This design was run with a modified .lib file in place of the original IHP SG13G2 PDK's. Gate delays, capacitances and power were changed (see the excerpt below), so these are not the results of the original IHP SG13G2. The PDK's .lef, .gds and wire RC files are unchanged.

[src/rtl/xosera_bus_sequencer_if.sv]
// Request/response port and Xosera byte-bus signals of the bus sequencer.
// The master side is the CPU decode plus the Xosera read-data return.
// The slave side is the sequencer itself.
interface xosera_bus_sequencer_if;
  logic        req_valid;
  logic        req_ready;
  logic        req_rd;
  logic [3:0]  req_reg;
  logic [15:0] req_data;
  logic        rsp_valid;
  logic [15:0] rsp_data;
  logic        busy;
  logic        bus_cs_n;
  logic        bus_rd_nwr;
  logic [3:0]  bus_reg_num;
  logic        bus_bytesel;
  logic [7:0]  bus_data_o;
  logic [7:0]  bus_data_i;

  modport master (
    output req_valid, req_rd, req_reg, req_data, bus_data_i,
    input  req_ready, rsp_valid, rsp_data, busy,
           bus_cs_n, bus_rd_nwr, bus_reg_num, bus_bytesel, bus_data_o
  );

  modport slave (
    input  req_valid, req_rd, req_reg, req_data, bus_data_i,
    output req_ready, rsp_valid, rsp_data, busy,
           bus_cs_n, bus_rd_nwr, bus_reg_num, bus_bytesel, bus_data_o
  );
endinterface

[src/rtl/xosera_bus_sequencer.sv]
// Xosera bus sequencer: queues 16-bit register requests and plays each one
// out as two byte phases (high, then low) on the 8-bit strobed Xosera bus.
// Each phase is one setup cycle, CS_CYCLES of chip select, and GAP_CYCLES of
// recovery. Reads return {high byte, low byte} as a one-cycle rsp_valid pulse.
module xosera_bus_sequencer #(
  parameter int FIFO_DEPTH = 4,   // power of 2, >= 2
  parameter int CS_CYCLES  = 2,   // >= 1
  parameter int GAP_CYCLES = 1    // >= 1
) (
  input  logic                  clk,
  input  logic                  reset_n,
  xosera_bus_sequencer_if.slave io
);

  localparam int PTR_W   = (FIFO_DEPTH > 1) ? $clog2(FIFO_DEPTH) : 1;
  localparam int CNT_W   = PTR_W + 1;
  localparam int TMR_MAX = (CS_CYCLES > GAP_CYCLES) ? CS_CYCLES : GAP_CYCLES;
  localparam int TMR_W   = (TMR_MAX > 1) ? $clog2(TMR_MAX) : 1;

  localparam logic [TMR_W-1:0] CS_RELOAD  = TMR_W'(CS_CYCLES - 1);
  localparam logic [TMR_W-1:0] GAP_RELOAD = TMR_W'(GAP_CYCLES - 1);

  typedef struct packed {
    logic        rd;
    logic [3:0]  regn;
    logic [15:0] data;
  } req_t;

  typedef enum logic [2:0] {
    IDLE,
    SETUP_HI,
    STROBE_HI,
    GAP_HI,
    SETUP_LO,
    STROBE_LO,
    GAP_LO
  } state_t;

  // ---------------------------------------------------------------------------
  // Request FIFO
  // ---------------------------------------------------------------------------
  req_t             fifo_mem [FIFO_DEPTH];
  logic [PTR_W-1:0] wr_ptr_q;
  logic [PTR_W-1:0] rd_ptr_q;
  logic [CNT_W-1:0] count_q;
  logic             req_ready;
  logic             fifo_empty;
  logic             push;
  logic             pop;
  req_t             head;
  req_t             push_entry;

  // FSM state and registered bus/response outputs
  state_t           state_q;
  logic [TMR_W-1:0] tmr_q;
  logic             wrk_rd_q;
  logic [7:0]       wrk_lo_q;
  logic [7:0]       hi_q;
  logic [7:0]       lo_q;
  logic             cs_n_q;
  logic             rd_nwr_q;
  logic [3:0]       reg_num_q;
  logic             bytesel_q;
  logic [7:0]       data_o_q;
  logic             rsp_valid_q;
  logic [15:0]      rsp_data_q;

  // Ready depends only on occupancy, so a full FIFO refuses a push even in a
  // cycle where the FSM pops.
  assign req_ready  = (count_q != CNT_W'(FIFO_DEPTH));
  assign fifo_empty = (count_q == '0);
  assign push       = io.req_valid && req_ready;
  assign push_entry = '{rd: io.req_rd, regn: io.req_reg, data: io.req_data};
  assign head       = fifo_mem[rd_ptr_q];

  // The FSM takes the head when idle, or at the end of the last low-byte gap
  // so consecutive transactions run with no idle cycle between them.
  assign pop = !fifo_empty &&
               ((state_q == IDLE) || ((state_q == GAP_LO) && (tmr_q == '0)));

  // Request storage write.
  // NOTE: the storage array has no reset; only pointers and count are reset,
  // and an entry is never read before it has been written.
  always_ff @(posedge clk) begin
    if (push) begin
      fifo_mem[wr_ptr_q] <= push_entry;
    end
  end

  // FIFO pointers and occupancy; pointers wrap naturally at the power-of-2 depth.
  always_ff @(posedge clk or negedge reset_n) begin
    if (!reset_n) begin
      wr_ptr_q <= '0;
      rd_ptr_q <= '0;
      count_q  <= '0;
    end else begin
      if (push) wr_ptr_q <= wr_ptr_q + PTR_W'(1);
      if (pop)  rd_ptr_q <= rd_ptr_q + PTR_W'(1);
      count_q <= count_q + CNT_W'(push) - CNT_W'(pop);
    end
  end

  // ---------------------------------------------------------------------------
  // Byte-phase sequencer with registered bus outputs
  // ---------------------------------------------------------------------------
  // Phase sequencing, strobe timing, read capture and response pulse.
  // NOTE: all state here uses non-blocking assignments, so the launch block at
  // the bottom can override the GAP_LO -> IDLE transition: the last
  // non-blocking write to a register in a cycle wins.
  always_ff @(posedge clk or negedge reset_n) begin
    if (!reset_n) begin
      state_q     <= IDLE;
      tmr_q       <= '0;
      wrk_rd_q    <= 1'b0;
      wrk_lo_q    <= 8'h00;
      hi_q        <= 8'h00;
      lo_q        <= 8'h00;
      cs_n_q      <= 1'b1;
      rd_nwr_q    <= 1'b1;
      reg_num_q   <= 4'h0;
      bytesel_q   <= 1'b0;
      data_o_q    <= 8'h00;
      rsp_valid_q <= 1'b0;
      rsp_data_q  <= 16'h0000;
    end else begin
      rsp_valid_q <= 1'b0;

      unique case (state_q)
        IDLE: begin
          // waiting for work; launch handled below
        end

        SETUP_HI: begin
          cs_n_q  <= 1'b0;
          tmr_q   <= CS_RELOAD;
          state_q <= STROBE_HI;
        end

        STROBE_HI: begin
          if (tmr_q == '0) begin
            if (wrk_rd_q) hi_q <= io.bus_data_i;
            cs_n_q  <= 1'b1;
            tmr_q   <= GAP_RELOAD;
            state_q <= GAP_HI;
          end else begin
            tmr_q <= tmr_q - TMR_W'(1);
          end
        end

        GAP_HI: begin
          if (tmr_q == '0) begin
            bytesel_q <= 1'b1;
            data_o_q  <= wrk_rd_q ? 8'h00 : wrk_lo_q;
            state_q   <= SETUP_LO;
          end else begin
            tmr_q <= tmr_q - TMR_W'(1);
          end
        end

        SETUP_LO: begin
          cs_n_q  <= 1'b0;
          tmr_q   <= CS_RELOAD;
          state_q <= STROBE_LO;
        end

        STROBE_LO: begin
          if (tmr_q == '0) begin
            if (wrk_rd_q) lo_q <= io.bus_data_i;
            cs_n_q  <= 1'b1;
            tmr_q   <= GAP_RELOAD;
            state_q <= GAP_LO;
          end else begin
            tmr_q <= tmr_q - TMR_W'(1);
          end
        end

        GAP_LO: begin
          if (tmr_q == '0) begin
            if (wrk_rd_q) begin
              rsp_valid_q <= 1'b1;
              rsp_data_q  <= {hi_q, lo_q};
            end
            state_q <= IDLE;
          end else begin
            tmr_q <= tmr_q - TMR_W'(1);
          end
        end

        default: begin
          state_q <= IDLE;
          cs_n_q  <= 1'b1;
        end
      endcase

      // Launch the next request: latch it and present the high-byte setup.
      if (pop) begin
        state_q   <= SETUP_HI;
        wrk_rd_q  <= head.rd;
        wrk_lo_q  <= head.data[7:0];
        reg_num_q <= head.regn;
        rd_nwr_q  <= head.rd;
        bytesel_q <= 1'b0;
        data_o_q  <= head.rd ? 8'h00 : head.data[15:8];
      end
    end
  end

  // ---------------------------------------------------------------------------
  // Outputs
  // ---------------------------------------------------------------------------
  assign io.req_ready   = req_ready;
  assign io.busy        = !fifo_empty || (state_q != IDLE);
  assign io.rsp_valid   = rsp_valid_q;
  assign io.rsp_data    = rsp_data_q;
  assign io.bus_cs_n    = cs_n_q;
  assign io.bus_rd_nwr  = rd_nwr_q;
  assign io.bus_reg_num = reg_num_q;
  assign io.bus_bytesel = bytesel_q;
  assign io.bus_data_o  = data_o_q;

endmodule
[src/flat_wrapper.sv]
// flat-port wrapper written by rule: the top's interface ports become plain ports
module xosera_bus_sequencer_flat 
#(
  parameter int FIFO_DEPTH = 4,                      
  parameter int CS_CYCLES  = 2,          
  parameter int GAP_CYCLES = 1           
)
  (clk, reset_n, io_req_valid, io_req_rd, io_req_reg, io_req_data, io_bus_data_i, io_req_ready, io_rsp_valid, io_rsp_data, io_busy, io_bus_cs_n, io_bus_rd_nwr, io_bus_reg_num, io_bus_bytesel, io_bus_data_o);
  xosera_bus_sequencer_if io_i ();
  input  logic clk;
  input  logic reset_n;
  input wire logic [$bits(io_i.req_valid)-1:0] io_req_valid;
  input wire logic [$bits(io_i.req_rd)-1:0] io_req_rd;
  input wire logic [$bits(io_i.req_reg)-1:0] io_req_reg;
  input wire logic [$bits(io_i.req_data)-1:0] io_req_data;
  input wire logic [$bits(io_i.bus_data_i)-1:0] io_bus_data_i;
  output wire logic [$bits(io_i.req_ready)-1:0] io_req_ready;
  output wire logic [$bits(io_i.rsp_valid)-1:0] io_rsp_valid;
  output wire logic [$bits(io_i.rsp_data)-1:0] io_rsp_data;
  output wire logic [$bits(io_i.busy)-1:0] io_busy;
  output wire logic [$bits(io_i.bus_cs_n)-1:0] io_bus_cs_n;
  output wire logic [$bits(io_i.bus_rd_nwr)-1:0] io_bus_rd_nwr;
  output wire logic [$bits(io_i.bus_reg_num)-1:0] io_bus_reg_num;
  output wire logic [$bits(io_i.bus_bytesel)-1:0] io_bus_bytesel;
  output wire logic [$bits(io_i.bus_data_o)-1:0] io_bus_data_o;
  assign io_i.req_valid = io_req_valid;
  assign io_i.req_rd = io_req_rd;
  assign io_i.req_reg = io_req_reg;
  assign io_i.req_data = io_req_data;
  assign io_i.bus_data_i = io_bus_data_i;
  assign io_req_ready = io_i.req_ready;
  assign io_rsp_valid = io_i.rsp_valid;
  assign io_rsp_data = io_i.rsp_data;
  assign io_busy = io_i.busy;
  assign io_bus_cs_n = io_i.bus_cs_n;
  assign io_bus_rd_nwr = io_i.bus_rd_nwr;
  assign io_bus_reg_num = io_i.bus_reg_num;
  assign io_bus_bytesel = io_i.bus_bytesel;
  assign io_bus_data_o = io_i.bus_data_o;
  xosera_bus_sequencer #(.FIFO_DEPTH(FIFO_DEPTH), .CS_CYCLES(CS_CYCLES), .GAP_CYCLES(GAP_CYCLES)) u_core (.clk(clk), .reset_n(reset_n), .io(io_i));
endmodule
[config.mk]
export PLATFORM = ihp-sg13g2
export DESIGN_NAME = xosera_bus_sequencer_flat
export DESIGN_NICKNAME = d
export VERILOG_FILES = /design/src/rtl/xosera_bus_sequencer_if.sv /design/src/rtl/xosera_bus_sequencer.sv /design/src/flat_wrapper.sv
export SDC_FILE = /design/constraint.sdc
export NUM_CORES = 1
export LEC_CHECK = 0
export ABC_AREA = 1
export ABC_CLOCK_PERIOD_IN_PS = 1200
export BUFFER_PORTS_ARGS = -buffer_cell sg13g2_buf_2
export CAP_MARGIN = 20
export CORE_MARGIN = 22
export CORE_UTILIZATION = 53
export CTS_BUF_LIST = sg13g2_buf_4 sg13g2_buf_8 sg13g2_buf_16
export DETAILED_ROUTE_END_ITERATION = 8
export HOLD_SLACK_MARGIN = 0.1
export LIB_FILES = /design/modified/sg13g2_stdcell_typ_1p20V_25C.lib
export PLACE_DENSITY = 0.78
export SYNTH_ARGS = -nofsm -noshare
export SYNTH_HDL_FRONTEND = slang
export SYNTH_SLANG_ARGS = --single-unit
[constraint.sdc]
create_clock -name clk -period 1.2 [get_ports clk]
set_input_delay 0.18 -clock clk [delete_from_list [all_inputs] [get_ports clk]]
set_output_delay 0.18 -clock clk [all_outputs]
set_load 0.1 [all_outputs]
[ihp-sg13g2_excerpts/config.mk]
# Excerpt of ihp-sg13g2/config.mk
# A value set with ?= is a default, which the design's own settings replace.
export DONT_USE_CELLS += \
sg13g2_lgcp_1 \
sg13g2_sighold \
sg13g2_slgcp_1 \
sg13g2_dfrbp_2
export CORE_MARGIN ?= 17.5
export PLACE_DENSITY ?= 0.65
export MIN_ROUTING_LAYER    ?= Metal2
export MAX_ROUTING_LAYER    ?= Metal5
[ihp-sg13g2_excerpts/tech.lef]
# Excerpt of ihp-sg13g2/lef/sg13g2_tech.lef
LAYER Metal2
  TYPE ROUTING ;
  DIRECTION VERTICAL ;
  PITCH 0.48 ;
  WIDTH 0.20 ;
END Metal2
LAYER Metal3
  TYPE ROUTING ;
  DIRECTION HORIZONTAL ;
  PITCH 0.42 ;
  WIDTH 0.20 ;
END Metal3
LAYER Metal4
  TYPE ROUTING ;
  DIRECTION VERTICAL ;
  PITCH 0.48 ;
  WIDTH 0.20 ;
END Metal4
LAYER Metal5
  TYPE ROUTING ;
  DIRECTION HORIZONTAL ;
  PITCH 0.42 ;
  WIDTH 0.20 ;
END Metal5
# Excerpt of ihp-sg13g2/lef/sg13g2_stdcell.lef
SITE CoreSite
  CLASS CORE ;
  SIZE 0.48 BY 3.78 ;
END CoreSite
[ihp-sg13g2_excerpts/setRC.tcl]
# Excerpt of ihp-sg13g2/setRC.tcl
# kohm/um and pF/um, for estimates until the routed wires are extracted.
set_layer_rc -layer Metal2 -resistance 2.53519E-03 -capacitance 1.69121E-04
set_layer_rc -layer Metal3 -resistance 1.54329E-03 -capacitance 1.82832E-04
set_layer_rc -layer Metal4 -resistance 6.31424E-04 -capacitance 1.66454E-04
set_layer_rc -layer Metal5 -resistance 6.84051E-04 -capacitance 8.57431E-05
set_wire_rc -signal -resistance 2.07259E-03 -capacitance 1.73072E-04
set_wire_rc -clock -resistance 2.48603E-03 -capacitance 1.44812E-04
[ihp-sg13g2_excerpts/modified/cells.lib]
/* modified .lib: these are not the original PDK's values */
/* An excerpt, not the whole library; the values are the modified ones that the flow read. It holds,
   for a selection of cell families, the type with the most total area after synthesis of run 1.
   Some cells of the worst setup path after layout of run 1 are included. Delay tables are given for
   some arcs of that path, cut to the rows and columns near its slews and loads. Of an arc's
   conditions, only those that set its delay on the path are kept. Further tables are examples, with
   their first few index points only. Other cells, attributes and tables are omitted. */
/* /design/modified/sg13g2_stdcell_typ_1p20V_25C.lib (modified) */
library (sg13g2_stdcell_typ_1p20V_25C) {
  delay_model : table_lookup;
  capacitive_load_unit (1,pf);
  leakage_power_unit : "1pW";
  time_unit : "1ns";
  voltage_unit : "1V";
  input_threshold_pct_fall : 50;
  input_threshold_pct_rise : 50;
  nom_voltage : 1.2;
  output_threshold_pct_fall : 50;
  output_threshold_pct_rise : 50;
  slew_lower_threshold_pct_fall : 20;
  slew_lower_threshold_pct_rise : 20;
  slew_upper_threshold_pct_fall : 80;
  slew_upper_threshold_pct_rise : 80;
  power_lut_template (POWER_7x7ds1) {
    variable_1 : input_transition_time;
    variable_2 : total_output_net_capacitance;
  }
  lu_table_template (TIMING_DELAY_7x7ds1) {
    variable_1 : input_net_transition;
    variable_2 : total_output_net_capacitance;
  }
  power_lut_template (passive_POWER_7x1ds1) {
    variable_1 : input_transition_time;
  }
  cell (sg13g2_a21oi_1) {
    area : 9.072;
    cell_leakage_power : 161.413;
    pin (Y) {
      direction : "output";
      function : "!((A1*A2)+B1)";
      max_capacitance : 0.3;
      timing () {
        related_pin : "A1";
        timing_sense : negative_unate;
        timing_type : combinational;
        cell_rise (TIMING_DELAY_7x7ds1) {
          index_1 ("0.0186, 0.0966, 0.174");
          index_2 ("0.001, 0.0234, 0.039");
          values ( \
            "0.0619215, 0.235888, 0.354732", \
            "0.0958951, 0.278734, 0.398137", \
            "0.114492, 0.314757, 0.435679" \
          );
        }
      }
      internal_power () {
        related_pin : "B1";
        rise_power (POWER_7x7ds1) {
          index_1 ("0.0186, 0.0966");
          index_2 ("0.001, 0.0234, 0.039");
          values ( \
            "0.00313079, 0.00375545, 0.00369782", \
            "0.0030478, 0.00340801, 0.00347507" \
          );
        }
      }
    }
    pin (A1) {
      direction : "input";
      capacitance : 0.00340573;
    }
    pin (A2) {
      direction : "input";
      capacitance : 0.00344592;
    }
    pin (B1) {
      direction : "input";
      capacitance : 0.00325247;
    }
  }
  cell (sg13g2_buf_8) {
    area : 23.5872;
    cell_leakage_power : 671.909;
    pin (X) {
      direction : "output";
      function : "A";
      max_capacitance : 2.4;
      timing () {
        related_pin : "A";
        timing_sense : positive_unate;
        timing_type : combinational;
        cell_rise (TIMING_DELAY_7x7ds1) {
          index_1 ("0.0966, 0.174, 0.3294");
          index_2 ("0.001, 0.1872, 0.312");
          values ( \
            "0.113351, 0.202911, 0.25581", \
            "0.143114, 0.23505, 0.287835", \
            "0.186151, 0.283487, 0.335845" \
          );
        }
      }
    }
    pin (A) {
      direction : "input";
      capacitance : 0.0114781;
    }
  }
  cell (sg13g2_dfrbpq_1) {
    area : 48.9888;
    cell_leakage_power : 724.933;
    pin (Q) {
      direction : "output";
      function : "IQ";
      max_capacitance : 0.3;
    }
    pin (CLK) {
      direction : "input";
      capacitance : 0.00318513;
      internal_power () {
        rise_power (passive_POWER_7x1ds1) {
          index_1 ("0.0186, 0.0966");
          values ( \
            "0.0101631, 0.00980766" \
          );
        }
      }
    }
    pin (D) {
      direction : "input";
      capacitance : 0.00163256;
    }
    pin (RESET_B) {
      direction : "input";
      capacitance : 0.00584966;
    }
    ff (IQ,IQN) {
      clear : "RESET_B'";
      clocked_on : "CLK";
      next_state : "D";
    }
  }
  cell (sg13g2_dfrbpq_2) {
    area : 50.8032;
    pin (Q) {
      direction : "output";
      function : "IQ";
      max_capacitance : 0.6;
      timing () {
        related_pin : "CLK";
        timing_sense : non_unate;
        timing_type : rising_edge;
        cell_rise (TIMING_DELAY_7x7ds1) {
          index_1 ("0.0186, 0.0966");
          index_2 ("0.001, 0.0468");
          values ( \
            "0.144032, 0.205751", \
            "0.176324, 0.238035" \
          );
        }
      }
    }
    pin (CLK) {
      direction : "input";
      capacitance : 0.00319592;
    }
    pin (D) {
      direction : "input";
      capacitance : 0.00163677;
    }
    pin (RESET_B) {
      direction : "input";
      capacitance : 0.00590033;
    }
    ff (IQ,IQN) {
      clear : "RESET_B'";
      clocked_on : "CLK";
      next_state : "D";
    }
  }
  cell (sg13g2_inv_1) {
    area : 5.4432;
    cell_leakage_power : 62.3732;
    pin (Y) {
      direction : "output";
      function : "!(A)";
      max_capacitance : 0.3;
      timing () {
        related_pin : "A";
        timing_sense : negative_unate;
        timing_type : combinational;
        cell_rise (TIMING_DELAY_7x7ds1) {
          index_1 ("0.0186, 0.0966");
          index_2 ("0.001, 0.0234, 0.039");
          values ( \
            "0.0201534, 0.083199, 0.125574", \
            "0.0390367, 0.124831, 0.168895" \
          );
        }
      }
    }
    pin (A) {
      direction : "input";
      capacitance : 0.00324022;
    }
  }
  cell (sg13g2_mux2_1) {
    area : 18.144;
    cell_leakage_power : 283.29;
    pin (X) {
      direction : "output";
      function : "(!S*A0)+(S*A1)";
      max_capacitance : 0.3;
      timing () {
        related_pin : "A0";
        timing_sense : positive_unate;
        timing_type : combinational;
        cell_rise (TIMING_DELAY_7x7ds1) {
          index_1 ("0.0186, 0.0966, 0.174");
          index_2 ("0.001, 0.0234, 0.039");
          values ( \
            "0.06221, 0.117818, 0.152772", \
            "0.0901744, 0.146045, 0.181074", \
            "0.109204, 0.165778, 0.20092" \
          );
        }
      }
    }
    pin (A0) {
      direction : "input";
      capacitance : 0.00258591;
    }
    pin (A1) {
      direction : "input";
      capacitance : 0.00268269;
    }
    pin (S) {
      direction : "input";
      capacitance : 0.00469679;
    }
  }
  cell (sg13g2_nand2_1) {
    area : 7.2576;
    cell_leakage_power : 100.745;
    pin (Y) {
      direction : "output";
      function : "!(A*B)";
      max_capacitance : 0.3;
    }
    pin (A) {
      direction : "input";
      capacitance : 0.00320338;
    }
    pin (B) {
      direction : "input";
      capacitance : 0.00330571;
    }
  }
  cell (sg13g2_nand3_1) {
    area : 9.072;
    pin (Y) {
      direction : "output";
      function : "!(A*B*C)";
      max_capacitance : 0.3;
      timing () {
        related_pin : "C";
        timing_sense : negative_unate;
        timing_type : combinational;
        cell_fall (TIMING_DELAY_7x7ds1) {
          index_1 ("0.0186, 0.0966, 0.174");
          index_2 ("0.0234, 0.039");
          values ( \
            "0.22909, 0.339677", \
            "0.266278, 0.377457", \
            "0.297718, 0.410362" \
          );
        }
      }
    }
    pin (A) {
      direction : "input";
      capacitance : 0.00319654;
    }
    pin (B) {
      direction : "input";
      capacitance : 0.00334053;
    }
    pin (C) {
      direction : "input";
      capacitance : 0.00330688;
    }
  }
  cell (sg13g2_nor2_1) {
    area : 7.2576;
    cell_leakage_power : 97.0205;
    pin (Y) {
      direction : "output";
      function : "!(A+B)";
      max_capacitance : 0.3;
      internal_power () {
        related_pin : "B";
        rise_power (POWER_7x7ds1) {
          index_1 ("0.0186, 0.0966");
          index_2 ("0.001, 0.0234");
          values ( \
            "0.00199674, 0.00237021", \
            "0.00192217, 0.00214379" \
          );
        }
      }
    }
    pin (A) {
      direction : "input";
      capacitance : 0.00383126;
    }
    pin (B) {
      direction : "input";
      capacitance : 0.00367802;
    }
  }
  cell (sg13g2_nor2_2) {
    area : 10.8864;
    pin (Y) {
      direction : "output";
      function : "!(A+B)";
      max_capacitance : 0.3;
      timing () {
        related_pin : "B";
        timing_sense : negative_unate;
        timing_type : combinational;
        cell_rise (TIMING_DELAY_7x7ds1) {
          index_1 ("0.174, 0.3294");
          index_2 ("0.039, 0.0648, 0.108");
          values ( \
            "0.180561, 0.246338, 0.35306", \
            "0.226684, 0.30113, 0.41346" \
          );
        }
      }
    }
    pin (A) {
      direction : "input";
      capacitance : 0.00731218;
    }
    pin (B) {
      direction : "input";
      capacitance : 0.00706144;
    }
  }
  cell (sg13g2_o21ai_1) {
    area : 9.072;
    cell_leakage_power : 153.234;
    pin (Y) {
      direction : "output";
      function : "!((A1+A2)*B1)";
      max_capacitance : 0.3;
      timing () {
        related_pin : "B1";
        timing_sense : negative_unate;
        timing_type : combinational;
        when : "(!A1 * A2)";
        cell_rise (TIMING_DELAY_7x7ds1) {
          index_1 ("0.0186, 0.0966, 0.174");
          index_2 ("0.001, 0.0234, 0.039");
          values ( \
            "0.0262113, 0.103863, 0.156151", \
            "0.049992, 0.147256, 0.200681", \
            "0.0625123, 0.18345, 0.241251" \
          );
        }
      }
    }
    pin (A1) {
      direction : "input";
      capacitance : 0.00364127;
    }
    pin (A2) {
      direction : "input";
      capacitance : 0.00360785;
    }
    pin (B1) {
      direction : "input";
      capacitance : 0.0034664;
    }
  }
  cell (sg13g2_tiehi) {
    area : 7.2576;
    cell_leakage_power : 69.0987;
    pin (L_HI) {
      direction : "output";
      function : "1";
    }
  }
  cell (sg13g2_xnor2_1) {
    area : 14.5152;
    cell_leakage_power : 157.761;
    pin (Y) {
      direction : "output";
      function : "!(A^B)";
      max_capacitance : 0.3;
      timing () {
        related_pin : "A";
        timing_sense : non_unate;
        timing_type : combinational;
        cell_rise (TIMING_DELAY_7x7ds1) {
          index_1 ("0.0186, 0.0966, 0.174");
          index_2 ("0.001, 0.0234");
          values ( \
            "0.055484, 0.190143", \
            "0.0835766, 0.222955", \
            "0.101028, 0.251294" \
          );
        }
      }
    }
    pin (A) {
      direction : "input";
      capacitance : 0.00640884;
    }
    pin (B) {
      direction : "input";
      capacitance : 0.00580067;
    }
  }
}
(results with the modified .lib)
Word level (Yosys, flattened, before mapping)
Memory sizes are Yosys's and may differ from the RTL's.
Cells that the tools add are included.
{ "word_totals": {"regBits": 68, "latchBits": 0, "mem_bits_rw": 84, "romBits": 0, "inputBits": 32, "output_inout_bits": 34, "elab_cells": 81, "memories": 1} }
{ "memory_table": {"columns": ["memory", "depth", "word_bits", "read_ports", "rd_clocked_by_memory_dff", "wr", "line_no", "rtl"], "rows": [
  ["u_core.fifo_mem", 4, 21, 1, 0, 1, "xosera_bus_sequencer.sv:42", "req_t fifo_mem [FIFO_DEPTH];"]
]} }
{ "op_classes": {"addsub": 5, "n_mul": 0, "div": 0, "magnitude_cmp": 0, "eq_ne": 14, "n_shift": 0, "muxes": 22, "bitwise": 2, "reduce_logical": 21} }
{ "ops": {"columns": ["operator", "count"], "rows": [
  ["two-way mux 8 bit", 5],
  ["case mux 3 bit (7 select lines)", 1],
  ["two-way mux 3 bit", 5],
  ["!= test 3 x 2 -> 1 bit (second input constant)", 4],
  ["== test 3 bit (second input constant)", 3],
  ["two-way mux 1 bit", 9],
  ["AND reduction 3 bit", 3],
  ["== test 3 x 2 -> 1 bit (second input constant)", 2],
  ["zero test 3 bit", 2],
  ["AND reduction 5 bit", 1],
  ["adder 2 x 1 -> 2 bit (second input constant)", 2],
  ["!= test 2 x 1 -> 1 bit (second input constant)", 2],
  ["AND reduction 2 bit", 2],
  ["nonzero test 2 bit", 2],
  ["OR reduction 2 bit", 2],
  ["OR reduction 4 bit", 1],
  ["adder 3 x 1 -> 3 bit", 1],
  ["== test 3 x 1 -> 1 bit (second input constant)", 1],
  ["logical AND 1 bit", 3],
  ["!= test 3 bit (second input constant)", 1],
  ["case mux 1 bit (3 select lines)", 1],
  ["nonzero test 3 bit", 1],
  ["OR reduction 3 bit", 1],
  ["subtractor 3 x 1 -> 3 bit", 1],
  ["6 further kinds", 8]
]} }

Longest topological paths before layout
Gate-level depths: netlist of run 1.
{ "logic_depth": {"ltp_word": 6, "ltp_mapped": 12, "ltp_nobuf": 11} }

Worst setup path before layout of run 1
No wires, ideal clock.
{ "synth_path": {"path_kind": "reg2reg", "start": "register u_core.count_q[1]", "end": "memory u_core.fifo_mem[0][0] (netlist bit)", "setup_ps": 111, "arrival_ps": 1447, "required_ps": 1089, "path_slack_ps": -359, "path_stages_with_launch": 8, "path_buffers": 2, "synth_period_minus_slack_ps": 1559, "path_cell_list": "dfrbpq_1 nor2_1 nand2_1 nand2_2 nor3_1 buf_2 buf_2 o21ai_1"} }
{ "synth_between": {"elab_chain_cells": 4} }
{ "synth_lines": {"columns": ["item", "line_no", "rtl"], "rows": [
  ["from (decl)", "xosera_bus_sequencer.sv:45", "logic [CNT_W-1:0] count_q;"],
  ["from (signal assigned)", "xosera_bus_sequencer.sv:99", "count_q <= count_q + CNT_W'(push) - CNT_W'(pop);"],
  ["!= test 3 bit", "xosera_bus_sequencer.sv:70", "assign req_ready = (count_q != CNT_W'(FIFO_DEPTH));"],
  ["named net io_req_ready", "flat_wrapper.sv:17", "output wire logic [$bits(io_i.req_ready)-1:0] io_req_ready;"],
  ["logical AND 1 bit", "xosera_bus_sequencer.sv:72", "assign push = io.req_valid && req_ready;"],
  ["two-way mux 1 bit", "xosera_bus_sequencer.sv:85", "if (push) begin"],
  ["two-way mux 1 bit (not written as such)", "xosera_bus_sequencer.sv:86", "fifo_mem[wr_ptr_q] <= push_entry;"],
  ["to (decl)", "xosera_bus_sequencer.sv:42", null]
]} }
The timed path passes the listed nets, and every way through them passes these cells.

Worst setup path after layout of run 1
{ "layout_path": {"start": "register u_core.state_q[1]", "end": "register u_core.hi_q[4]"} }
{ "layout_between": {"elab_chain_cells": 2} }
{ "layout_lines": {"columns": ["item", "line_no", "rtl"], "rows": [
  ["from (decl)", "xosera_bus_sequencer.sv:54", "state_t state_q;"],
  ["from (signal assigned)", "xosera_bus_sequencer.sv:112", "state_q <= IDLE;"],
  ["from (signal assigned)", "xosera_bus_sequencer.sv:136", "state_q <= STROBE_HI;"],
  ["from (signal assigned)", "xosera_bus_sequencer.sv:144", "state_q <= GAP_HI;"],
  ["== test 3 x 2 -> 1 bit", "xosera_bus_sequencer.sv:128", "unique case (state_q)"],
  ["AND reduction 3 bit (no source line)", null, null],
  ["to (signal assigned)", "xosera_bus_sequencer.sv:141", "if (wrk_rd_q) hi_q <= io.bus_data_i;"],
  ["to (decl)", "xosera_bus_sequencer.sv:58", "logic [7:0] hi_q;"]
]} }
Every way passes these cells.
A chain may end at the register's enable or synchronous reset.

Cells and area after synthesis of run 1, for the excerpt's cell types
{ "synth_cell_usage": {"columns": ["cell", "count", "area_um2"], "rows": [
  ["dfrbpq_1", 152, 7446.3],
  ["a21oi_1", 105, 952.6],
  ["nor2_1", 119, 863.7],
  ["o21ai_1", 68, 616.9],
  ["inv_1", 95, 517.1],
  ["nand2_1", 65, 471.7],
  ["mux2_1", 21, 381.0],
  ["buf_8", 12, 283.0],
  ["xnor2_1", 5, 72.6],
  ["nor2_2", 6, 65.3],
  ["nand3_1", 3, 27.2],
  ["tiehi", 1, 7.3],
  ["types not in the excerpt (13)", 88, 927.2],
  ["all cells", 740, 12631.9]
]} }

Slew, load and delay along the final worst setup path of run 1
With extracted wires. A load is pins plus wire; the timer also models wire resistance, so a delay can differ from the table's value at that load.
{ "layout_launch": {"path_kind": "reg2reg", "launch_clk_at_ns": 0.5187} }
{ "layout_arcs": {"columns": ["cell", "pins", "edge_in_out", "input_wire_delay_ns", "in_slew_ns", "fanout", "output_load_pF", "arc_delay_ns"], "rows": [
  ["dfrbpq_2", "CLK -> Q", "rise -> rise", 0.0000, 0.0324, 2, 0.0194, 0.1744],
  ["buf_1", "A -> X", "rise -> rise", 0.0004, 0.0445, 2, 0.0186, 0.1360],
  ["buf_2", "A -> X", "rise -> rise", 0.0003, 0.1011, 7, 0.0338, 0.1765],
  ["nand3_1", "C -> Y", "rise -> fall", 0.0002, 0.0957, 3, 0.0256, 0.2811],
  ["nor2_2", "B -> Y", "fall -> rise", 0.0004, 0.2696, 4, 0.0497, 0.2374],
  ["buf_8", "A -> X", "rise -> rise", 0.0018, 0.2111, 8, 0.0441, 0.1748],
  ["nand2_1", "A -> Y", "rise -> fall", 0.0003, 0.0509, 1, 0.0112, 0.1021],
  ["o21ai_1", "B1 -> Y", "fall -> rise", 0.0002, 0.0921, 1, 0.0061, 0.0707]
]} }
{ "layout_capture": {"arrival_ns": 1.8753, "required_ns": 1.6058, "path_slack_ns": -0.2694} }

(results with the modified .lib)
==> flow_metrics.tcl, run 1 <==
set metrics [dict create \
    run_status "complete, but fails checks" \
    violations "fanout limit, setup timing" \
    cp_num_buf_inv 3 \
    rsz0062_at_grt "yes" \
    crit_path_start_kind "register" \
    overflow 0 \
    wl_metal4_mm 1.47 \
    antennaDiodeCount 0 \
    wl_mm 26.5 \
    synthMuxAreaShare 0.0302 \
    fmax_mhz 681 \
    cp-end-kind "register" \
    placed_cells 932 \
    die_area_um2 39400 \
    holdCritPathClass "register to register" \
    synth-seq-cells 152 \
    finalNonFillerCells 1052 \
    tightest_slew_ps 286 \
    slew_violations 0 \
    synthCells 740 \
    cts_max_level 5 \
    gp_congestion 0.501 \
    synth-compound-area-share 0.134 \
    period_share 1.22 \
    dieHeight_um 198 \
    setup-violations-final 64 \
    fill_cells 904 \
    area_delta_synth_final_pct 37.9 \
    synthFlopType "dfrbpq_1" \
    avgSynthCellArea_um2 17.1 \
    synth_top_area_cell "dfrbpq_1" \
    synth_top_area_frac 0.589 \
    irDropWorstVdd_uv 15200 \
    antenna_found_initial 0 \
    clk_latency_ps 530 \
    synth-seq-area-share 0.589 \
    total_leakage_power_nw 639 \
    drc 0 \
    place_ws_ps -51.5 \
    crit_fanout 8 \
    viasPerCell 5.67 \
    crit_slowest_cell "nand3_1" \
    crit_required_ps 1610 \
    cts_sinks 152 \
    metal2Wirelength_mm 14.3 \
    maxCapViolCount 0 \
    cp_slowest_stage_delay_ps 280 \
    dieWidth_um 198 \
    cts_root_buffer "buf_8" \
    cp_top_family "simple AND/OR/NAND/NOR gates" \
    synth_area_um2 12600 \
    dr.pass1.iters 4 \
    worstSetupPathType "register to register" \
    yosys-top-cells-area "dfrbpq_1, a21oi_1, nor2_1" \
    grt_usage 0.0829 \
    start_util 0.542 \
    grt_pass1_wl_mm 38.0 \
    drv_fanout 1 \
    drive_gt1_frac 0.258 \
    powerDensity_nw_per_um2 1590 \
    synth_xor_area_frac 0.00575 \
    wire_per_inst_um 25.2 \
    clock_path_buffers 3 \
    drtIter0Drc 342 \
    grt_pass1_vias 5906 \
    slew_headroom 0.886 \
    fin_crit_ps 1470 \
    synth_comb_area_leader "simple AND/OR/NAND/NOR gates" \
    wl_metal3_mm 10.6 \
    ys_warn_count 1 \
    worstPathCellList "buf_1 > buf_2 > nand3_1 > nor2_2 > buf_8 > nand2_1 > o21ai_1" \
    nets 1078 \
    setup_ws_ps -269 \
    grt_max_degree 17 \
    finClkSkew_ps 18.9 \
    core_area_um2 23300 \
    crit_arrival_ps 1880 \
    report.final.hold_viol_count 0 \
    antenna_left 0 \
    row_count 40 \
    vias 5963 \
    dp_hpwl_mm 16.7 \
    io-pin-count 66 \
    clk_pin_slew_ps 30 \
    synthSimpleGateAreaFrac 0.149 \
    io_buffers 65 \
    tapCellCount 0 \
    cts_buffers 49 \
    ys_types 25 \
    cts_tree "built" \
]
-- synth_stat cells (9+ instances only) --
| cell | number |
|---|---|
| a21oi_1 | 105 |
| mux2_1 | 21 |
| nand2b_1 | 9 |
| buf_8 | 12 |
| o21ai_1 | 68 |
| nor3_1 | 25 |
| nand2_1 | 65 |
| nor2_1 | 119 |
| inv_1 | 95 |
| buf_2 | 16 |
| dfrbpq_1 | 152 |
-- state kept, by name (all words and copies together) (netlist names), 4 cells and up --
register / flops
u_core.io.bus_data_o: 8
u_core.io.bus_reg_num: 4
u_core.wrk_lo_q: 8
u_core.hi_q: 8
u_core.fifo_mem: 84
u_core.io.rsp_data: 16
u_core.lo_q: 8
-- cells by family after synthesis --
group | count (synthesis)
simple gates | 239
compound gates | 182
flops | 152
buf+inv | 140
mux | 21
xor+xnor | 5
other cells | 1
-- repair_timing --
item / in CTS / in global routing
setup buffers: 21 / 14
pin swaps: 6 / 15
hold buffers: 31 / 0
endpoints found under the setup margin: 39 / 146
hold endpoints to repair: 119 / 0
resized for setup: 22 / 112
-- cell usage in the layout (no fill, tap or decap), types with 19 or more instances in the layout --
cell type / count
nand2_1: 42
buf_1: 53
dfrbpq_1: 147
nor2_1: 98
a21oi_1: 86
inv_1: 101
nand2_2: 25
o21ai_1: 68
buf_8: 63
dlygate4sd3_1: 31
tiehi: 84
nor3_1: 19
buf_16: 23
buf_2: 65
mux2_1: 21
a21oi_2: 19
buf_4: 27
nor2_2: 27
-- per-layer routing --
metal	track usage	share of wire
Metal2	0.212	0.54
Metal5	0	0.00094
Metal4	0.00125	0.055
Metal3	0.128	0.40
-- power by group --
part	switching [mW]	internal (mW)
Combinational	5.59	4.07
Sequential	0.921	9.40
Clock	2.07	5.58
-- worst paths after layout --
| kind | start | endpoint | slack, ps | cells past startpoint |
|---|---|---|---|---|
| setup / recovery | u_core.state_q[1] | u_core.hi_q[4] | -270 | 7 |
| hold / removal | u_core.io.bus_reg_num[1] | u_core.io.bus_reg_num[1] | 270 | 1 |
| setup reg to reg | u_core.state_q[1] | u_core.hi_q[4] | -270 | 7 |
| hold reg to reg | u_core.io.bus_reg_num[1] | u_core.io.bus_reg_num[1] | 270 | 1 |
| max in group asynchronous | reset_n | u_core.lo_q[5] | 330 | 4 |
| min in group asynchronous | reset_n | u_core.wr_ptr_q[0] | 500 | 3 |
-- layout make-up --
| class | count | area, um2 | area share |
|---|---|---|---|
| clock inverter | 8 | 43.5 | 0.00250 |
| inverter | 99 | 572 | 0.0328 |
| timing repair buffer | 213 | 2900 | 0.166 |
| tie | 84 | 610 | 0.0350 |
| sequential | 152 | 7460 | 0.428 |
| clock buffer | 49 | 1500 | 0.0864 |
| multi-input combinational | 447 | 4340 | 0.249 |
-- metrics by stage --
step           TNS [ps]  total power, mW  hold slack [ps]   util  cell area, um2
3_3_place_gp      -59.2             18.0              250  0.614           14300
4_1_cts            -940             26.3              264  0.713           16600
5_1_grt          -14750             28.7              276  0.748           17400
6_report          -7720             27.6              267  0.748           17400
2_1_floorplan     -3530             16.5              248      -           13500
3_5_place_dp       -526             18.3              257  0.614           14300
Power figures use the tool's default switching activity.
==> run 2: changes to the inputs <==
ABC_CLOCK_PERIOD_IN_PS = 1530   (was 1200)
CORE_UTILIZATION = 55   (was 53)
PLACE_DENSITY = 0.77   (was 0.78)
clock period = 1.53 ns   (was 1.2 ns; I/O delays follow)
(results with the modified .lib)
==> run 2 against run 1 <==
Against the previous run: the flow finishes with violations (fanout limit); cell count is 3.2% lower; clock power is 22% lower; register-to-register slack improved by 390 ps; wire length is 16% lower; count of clock-buffer cells in the layout stayed put; largest power group unchanged; via count down 6.9%.
==> flow_metrics.tcl, run 2 (synthesis gave the netlist of run 1 again) <==
set metrics [dict create \
    vias 5554 \
    crit_arrival_ps 1200 \
    cp_slowest_stage_delay_ps 200 \
    gp_congestion 0.530 \
    dp_hpwl_mm 16.2 \
    drtIter0Drc 252 \
    io-pin-count 66 \
    crit_fanout 5 \
    run_status "complete, but fails checks" \
    drc 0 \
    crit_required_ps 1300 \
    finClkSkew_ps 12.9 \
    crit_slowest_cell "dfrbpq_1" \
    post_dp_cell_area_um2 13900 \
    cts_sinks 152 \
    place_ws_ps 144 \
    final_cell_mix "dfrbpq_1, nor2_1, a21oi_1" \
    antennaDiodeCount 0 \
    setup_ws_ps 104 \
    wire_per_inst_um 21.9 \
    period_share 0.932 \
    fill_cells 949 \
    drive_gt1_frac 0.150 \
    viasPerCell 5.46 \
    slew_headroom 0.884 \
    post-route-cell-area_um2 16000 \
    total_leakage_power_nw 620 \
    slew_violations 0 \
    report.final.hold_viol_count 0 \
    fin_total_pwr_mw 20.0 \
    largest_register_ffs 84 \
    grt_usage 0.0805 \
    cts_buffers 49 \
    clk_latency_ps 520 \
    whs_ps 261 \
    holdCritPathClass "register to register" \
    antenna_left 0 \
    postCtsSetupBuffers 0 \
    finalNonFillerCells 1018 \
    tightest_slew_ps 290 \
    setup-violations-final 0 \
    dr.pass1.iters 4 \
    reg2reg_to "u_core.io.bus_data_o[5]" \
    nets 1044 \
    tapCellCount 0 \
    clk_pin_slew_ps 30 \
    rr_worst_depth 9 \
    cp-end-kind "primary output" \
    core_area_um2 22300 \
    rsz0062_at_grt "no" \
    cts_max_level 5 \
    grt_pass1_wl_mm 36.1 \
    fin_crit_ps 1430 \
    powerDensity_nw_per_um2 1250 \
    clock_path_buffers 3 \
    placed_cells 930 \
    die_area_um2 38200 \
    min_path_cells 1 \
    final_core_util 0.719 \
    min_from "u_core.lo_q[2]" \
    tns_ps 0 \
    cts_tree "built" \
    io_buffers 65 \
    worstSetupPathType "register to primary output" \
    overflow 0 \
    cts_root_buffer "buf_8" \
    fmax_mhz 701 \
    wl_mm 22.3 \
    area_delta_synth_final_pct 26.9 \
    grt_max_degree 17 \
    crit_path_start_kind "register" \
    irDropWorstVdd_uv 10700 \
    hold_end "u_core.io.rsp_data[2]" \
    row_count 39 \
    top_register "u_core.fifo_mem" \
    final_common_cell "dfrbpq_1" \
    r2r_setup_slack_ps 120 \
    grt_pass1_vias 5670 \
    antenna_found_initial 0 \
    drv_fanout 1 \
    violations "fanout limit" \
    r2r-start "u_core.state_q[2]" \
    worstPathCellList "nor3_2 > nand2_2 > buf_8" \
    maxCapViolCount 0 \
    dieHeight_um 196 \
    start_util 0.567 \
    dieWidth_um 196 \
]
==> run 2: changes by cell type in the layout (fill, tap and decap cells not counted), sizes merged <==
cell / change
buf: -34
==> run 2: how the worst max path moves through the flow <==
stage	start	to	slack, ps	cells past startpoint
detailed placement	u_core.state_q[2]	u_core.io.bus_data_o[3]	140	9
global placement	u_core.count_q[1]	u_core.fifo_mem[2][12]	190	8
CTS	u_core.count_q[1]	io_busy	20	3
finish	u_core.count_q[1]	io_busy	100	3
global route	u_core.state_q[1]	u_core.hi_q[5]	2	6
floorplan	u_core.state_q[1]	u_core.state_q[0]	170	8
==> run 2: report_power, final <==
part           switching (mW)  internal (mW)
clock network            1.59           4.37
registers               0.649           7.36
logic                    3.88           2.17
==> run 2: critical path, delay by kind of cell (launching register included) <==
| family | cells | cell delay [ps] |
|---|---|---|
| buffers and inverters | 1 | 160 |
| DFF | 1 | 200 |
| and+or+nand+nor | 2 | 310 |
==> run 2: final cells by class <==
cell class / count / area (um2) / area share
Sequential cell: 152 / 7450 / 0.465
Tie cell: 84 / 610 / 0.0380
Inverter: 99 / 568 / 0.0354
Clock buffer: 49 / 1500 / 0.0939
Multi-Input combinational cell: 447 / 4040 / 0.252
Timing Repair Buffer: 179 / 1820 / 0.113
Clock inverter: 8 / 43.5 / 0.00272
==> run 2: layer usage <==
| layer | global-route usage | share of wire | routed length, um | vias up |
|---|---|---|---|---|
| Metal5 | 0 | 0.00022 | 5 | - |
| Metal4 | 0.00404 | 0.038 | 839 | 2 |
| Metal3 | 0.127 | 0.43 | 9640 | 130 |
| Metal2 | 0.199 | 0.53 | 11800 | 2438 |
| Metal1 | - | - | - | 2984 |
==> run 2: what timing repair did <==
item / 4_1_cts / 5_1_grt
setup endpoints to repair: 1 / 7
gates resized for setup: 1 / 6
pin swaps: 0 / 0
hold endpoints to repair: 107 / 0
hold buffers: 31 / 0
==> run 3: changes to the inputs <==
==> constraint.sdc (replaced) <==
create_clock -name clk -period 1.53 [get_ports clk]
set_input_delay 0.2295 -clock clk [delete_from_list [all_inputs] [get_ports clk]]
set_output_delay 0.2295 -clock clk [all_outputs]
set_load 0.05 [all_outputs]
(results with the modified .lib)
==> run 3 against run 2 <==
Against the previous run: the run still ends with fanout limit unresolved; total power down 3.5%; register-to-register slack hardly changed; setup slack improved by 5.7 ps; fmax rose by 0.40%; largest cell class unchanged; highest routed layer is now Metal4; critical path depth increased by 5; largest power group unchanged; clock power about the same.
==> flow_metrics.tcl, run 3 (synthesis gave the netlist of run 1 again) <==
set metrics [dict create \
    final_common_cell "dfrbpq_1" \
    top_register "u_core.fifo_mem" \
    drv_fanout 1 \
    overflow 0 \
    largest_register_ffs 84 \
    grt_usage 0.0805 \
    cp_num_buf_inv 2 \
    postCtsSetupBuffers 0 \
    tightest_slew_ps 305 \
    power_frac_clock 0.310 \
    tns_ps 0 \
    dieWidth_um 196 \
    fin_crit_ps 1420 \
    holdCritPathClass "register to register" \
    maxCapViolCount 0 \
    crit_arrival_ps 1820 \
    multi_input_area_um2 4030 \
    violations "fanout limit" \
    vias 5520 \
    wire_per_inst_um 22.1 \
    drc 0 \
    drtIter0Drc 240 \
    place_ws_ps 103 \
    drive_gt1_frac 0.146 \
    gp_congestion 0.533 \
    fill_cells 1011 \
    r2r_setup_slack_ps 110 \
    clk_pin_slew_ps 30 \
    report.final.hold_viol_count 0 \
    clock_path_buffers 3 \
    placed_cells 928 \
    viasPerCell 5.43 \
    p_sw_frac 0.284 \
    cts_max_level 5 \
    crit_required_ps 1930 \
    setup_ws_ps 110 \
    setup-violations-final 0 \
    dr.pass1.iters 4 \
    rr_worst_depth 8 \
    dieHeight_um 196 \
    reg2reg_to "u_core.fifo_mem[3][4]" \
    worstSetupPathType "register to register" \
    start_util 0.567 \
    antennaDiodeCount 0 \
    grt_max_degree 17 \
    final_cell_mix "dfrbpq_1, nor2_1, a21oi_1" \
    r2r-start "u_core.count_q[1]" \
    core_area_um2 22300 \
    crit_fanout 8 \
    final_core_util 0.715 \
    grt_pass1_vias 5765 \
    nets 1042 \
    fin_total_pwr_mw 19.3 \
    irDropWorstVdd_uv 16600 \
    grt_pass1_wl_mm 36.3 \
    p_int_mw 13.8 \
    hold_end "u_core.io.rsp_data[0]" \
    worstPathCellList "nor2_1 > nand2_1 > nand2_2 > nor3_1 > buf_2 > buf_2 > nor2_1 > a21oi_1" \
    cts_sinks 152 \
    wl_mm 22.5 \
    slew_headroom 0.878 \
    clk_latency_ps 520 \
    cp-end-kind "register" \
    crit_path_start_kind "register" \
    tapCellCount 0 \
    row_count 39 \
    cts_root_buffer "buf_8" \
    cp_slowest_stage_delay_ps 240 \
    post_dp_cell_area_um2 13900 \
    fmax_mhz 704 \
    antenna_left 0 \
    run_status "complete, but fails checks" \
    cts_buffers 49 \
    cp_top_family "simple AND/OR/NAND/NOR gates" \
    min_from "u_core.lo_q[0]" \
    die_area_um2 38200 \
    period_share 0.928 \
    crit_slowest_cell "buf_2" \
    whs_ps 261 \
    post-route-cell-area_um2 15900 \
    powerDensity_nw_per_um2 1210 \
    total_leakage_power_nw 612 \
    cts_tree "built" \
    slew_violations 0 \
    combPwrFrac 0.275 \
    finClkSkew_ps 8.43 \
    regArea_um2 7450 \
    antenna_found_initial 0 \
    dp_hpwl_mm 16.4 \
    seqPwrFrac 0.415 \
    min_path_cells 1 \
    io-pin-count 66 \
    io_buffers 65 \
    area_delta_synth_final_pct 26.2 \
    finalNonFillerCells 1016 \
    p_sw_mw 5.49 \
]
[run 3: cell types whose count changed in the layout (fill, tap and decap cells not counted), sizes merged]
cell / delta
buf: -2
[run 3: worst max-delay path by stage]
stage	from	to	slack [ps]	cells past startpoint
3_3_place_gp	u_core.count_q[1]	u_core.fifo_mem[3][2]	190	8
2_1_floorplan	u_core.count_q[1]	u_core.fifo_mem[1][11]	250	8
6_report	u_core.count_q[1]	u_core.fifo_mem[3][4]	110	8
5_1_grt	u_core.count_q[1]	u_core.fifo_mem[2][11]	-20	8
3_5_place_dp	u_core.count_q[1]	u_core.fifo_mem[3][4]	100	8
4_1_cts	u_core.count_q[1]	io_busy	30	3
[run 3: routing by layer]
| layer | share of wire | GRT usage | wire length [um] |
|---|---|---|---|
| Metal2 | 0.55 | 0.208 | 12400 |
| Metal3 | 0.42 | 0.123 | 9490 |
| Metal4 | 0.028 | 0 | 621 |
| Metal5 | 0 | 0 | 0 |
[run 3: power by group through the flow]
stage	combinational, mW	sequential (mW)	clock, mW
floorplan	3.67	8.37	0
global placement	5.05	8.00	0
detailed placement	5.19	8.06	0
CTS	5.31	8.02	6.02
global route	5.87	8.15	6.20
finish	5.32	8.01	6.00
[run 3: layout make-up]
type / instances / share of cell area
Tie cell: 84 / 0.0382
Multi-Input combinational cell: 447 / 0.253
Clock inverter: 8 / 0.00273
Timing Repair Buffer: 177 / 0.109
Clock buffer: 49 / 0.0943
Inverter: 99 / 0.0356
Sequential cell: 152 / 0.467
[run 3: repair_timing]
item                                    CTS  global route
endpoints found under the hold margin   113             0
hold buffers                             31             0
endpoints found under the setup margin    0             4
gates resized for setup                   0             3
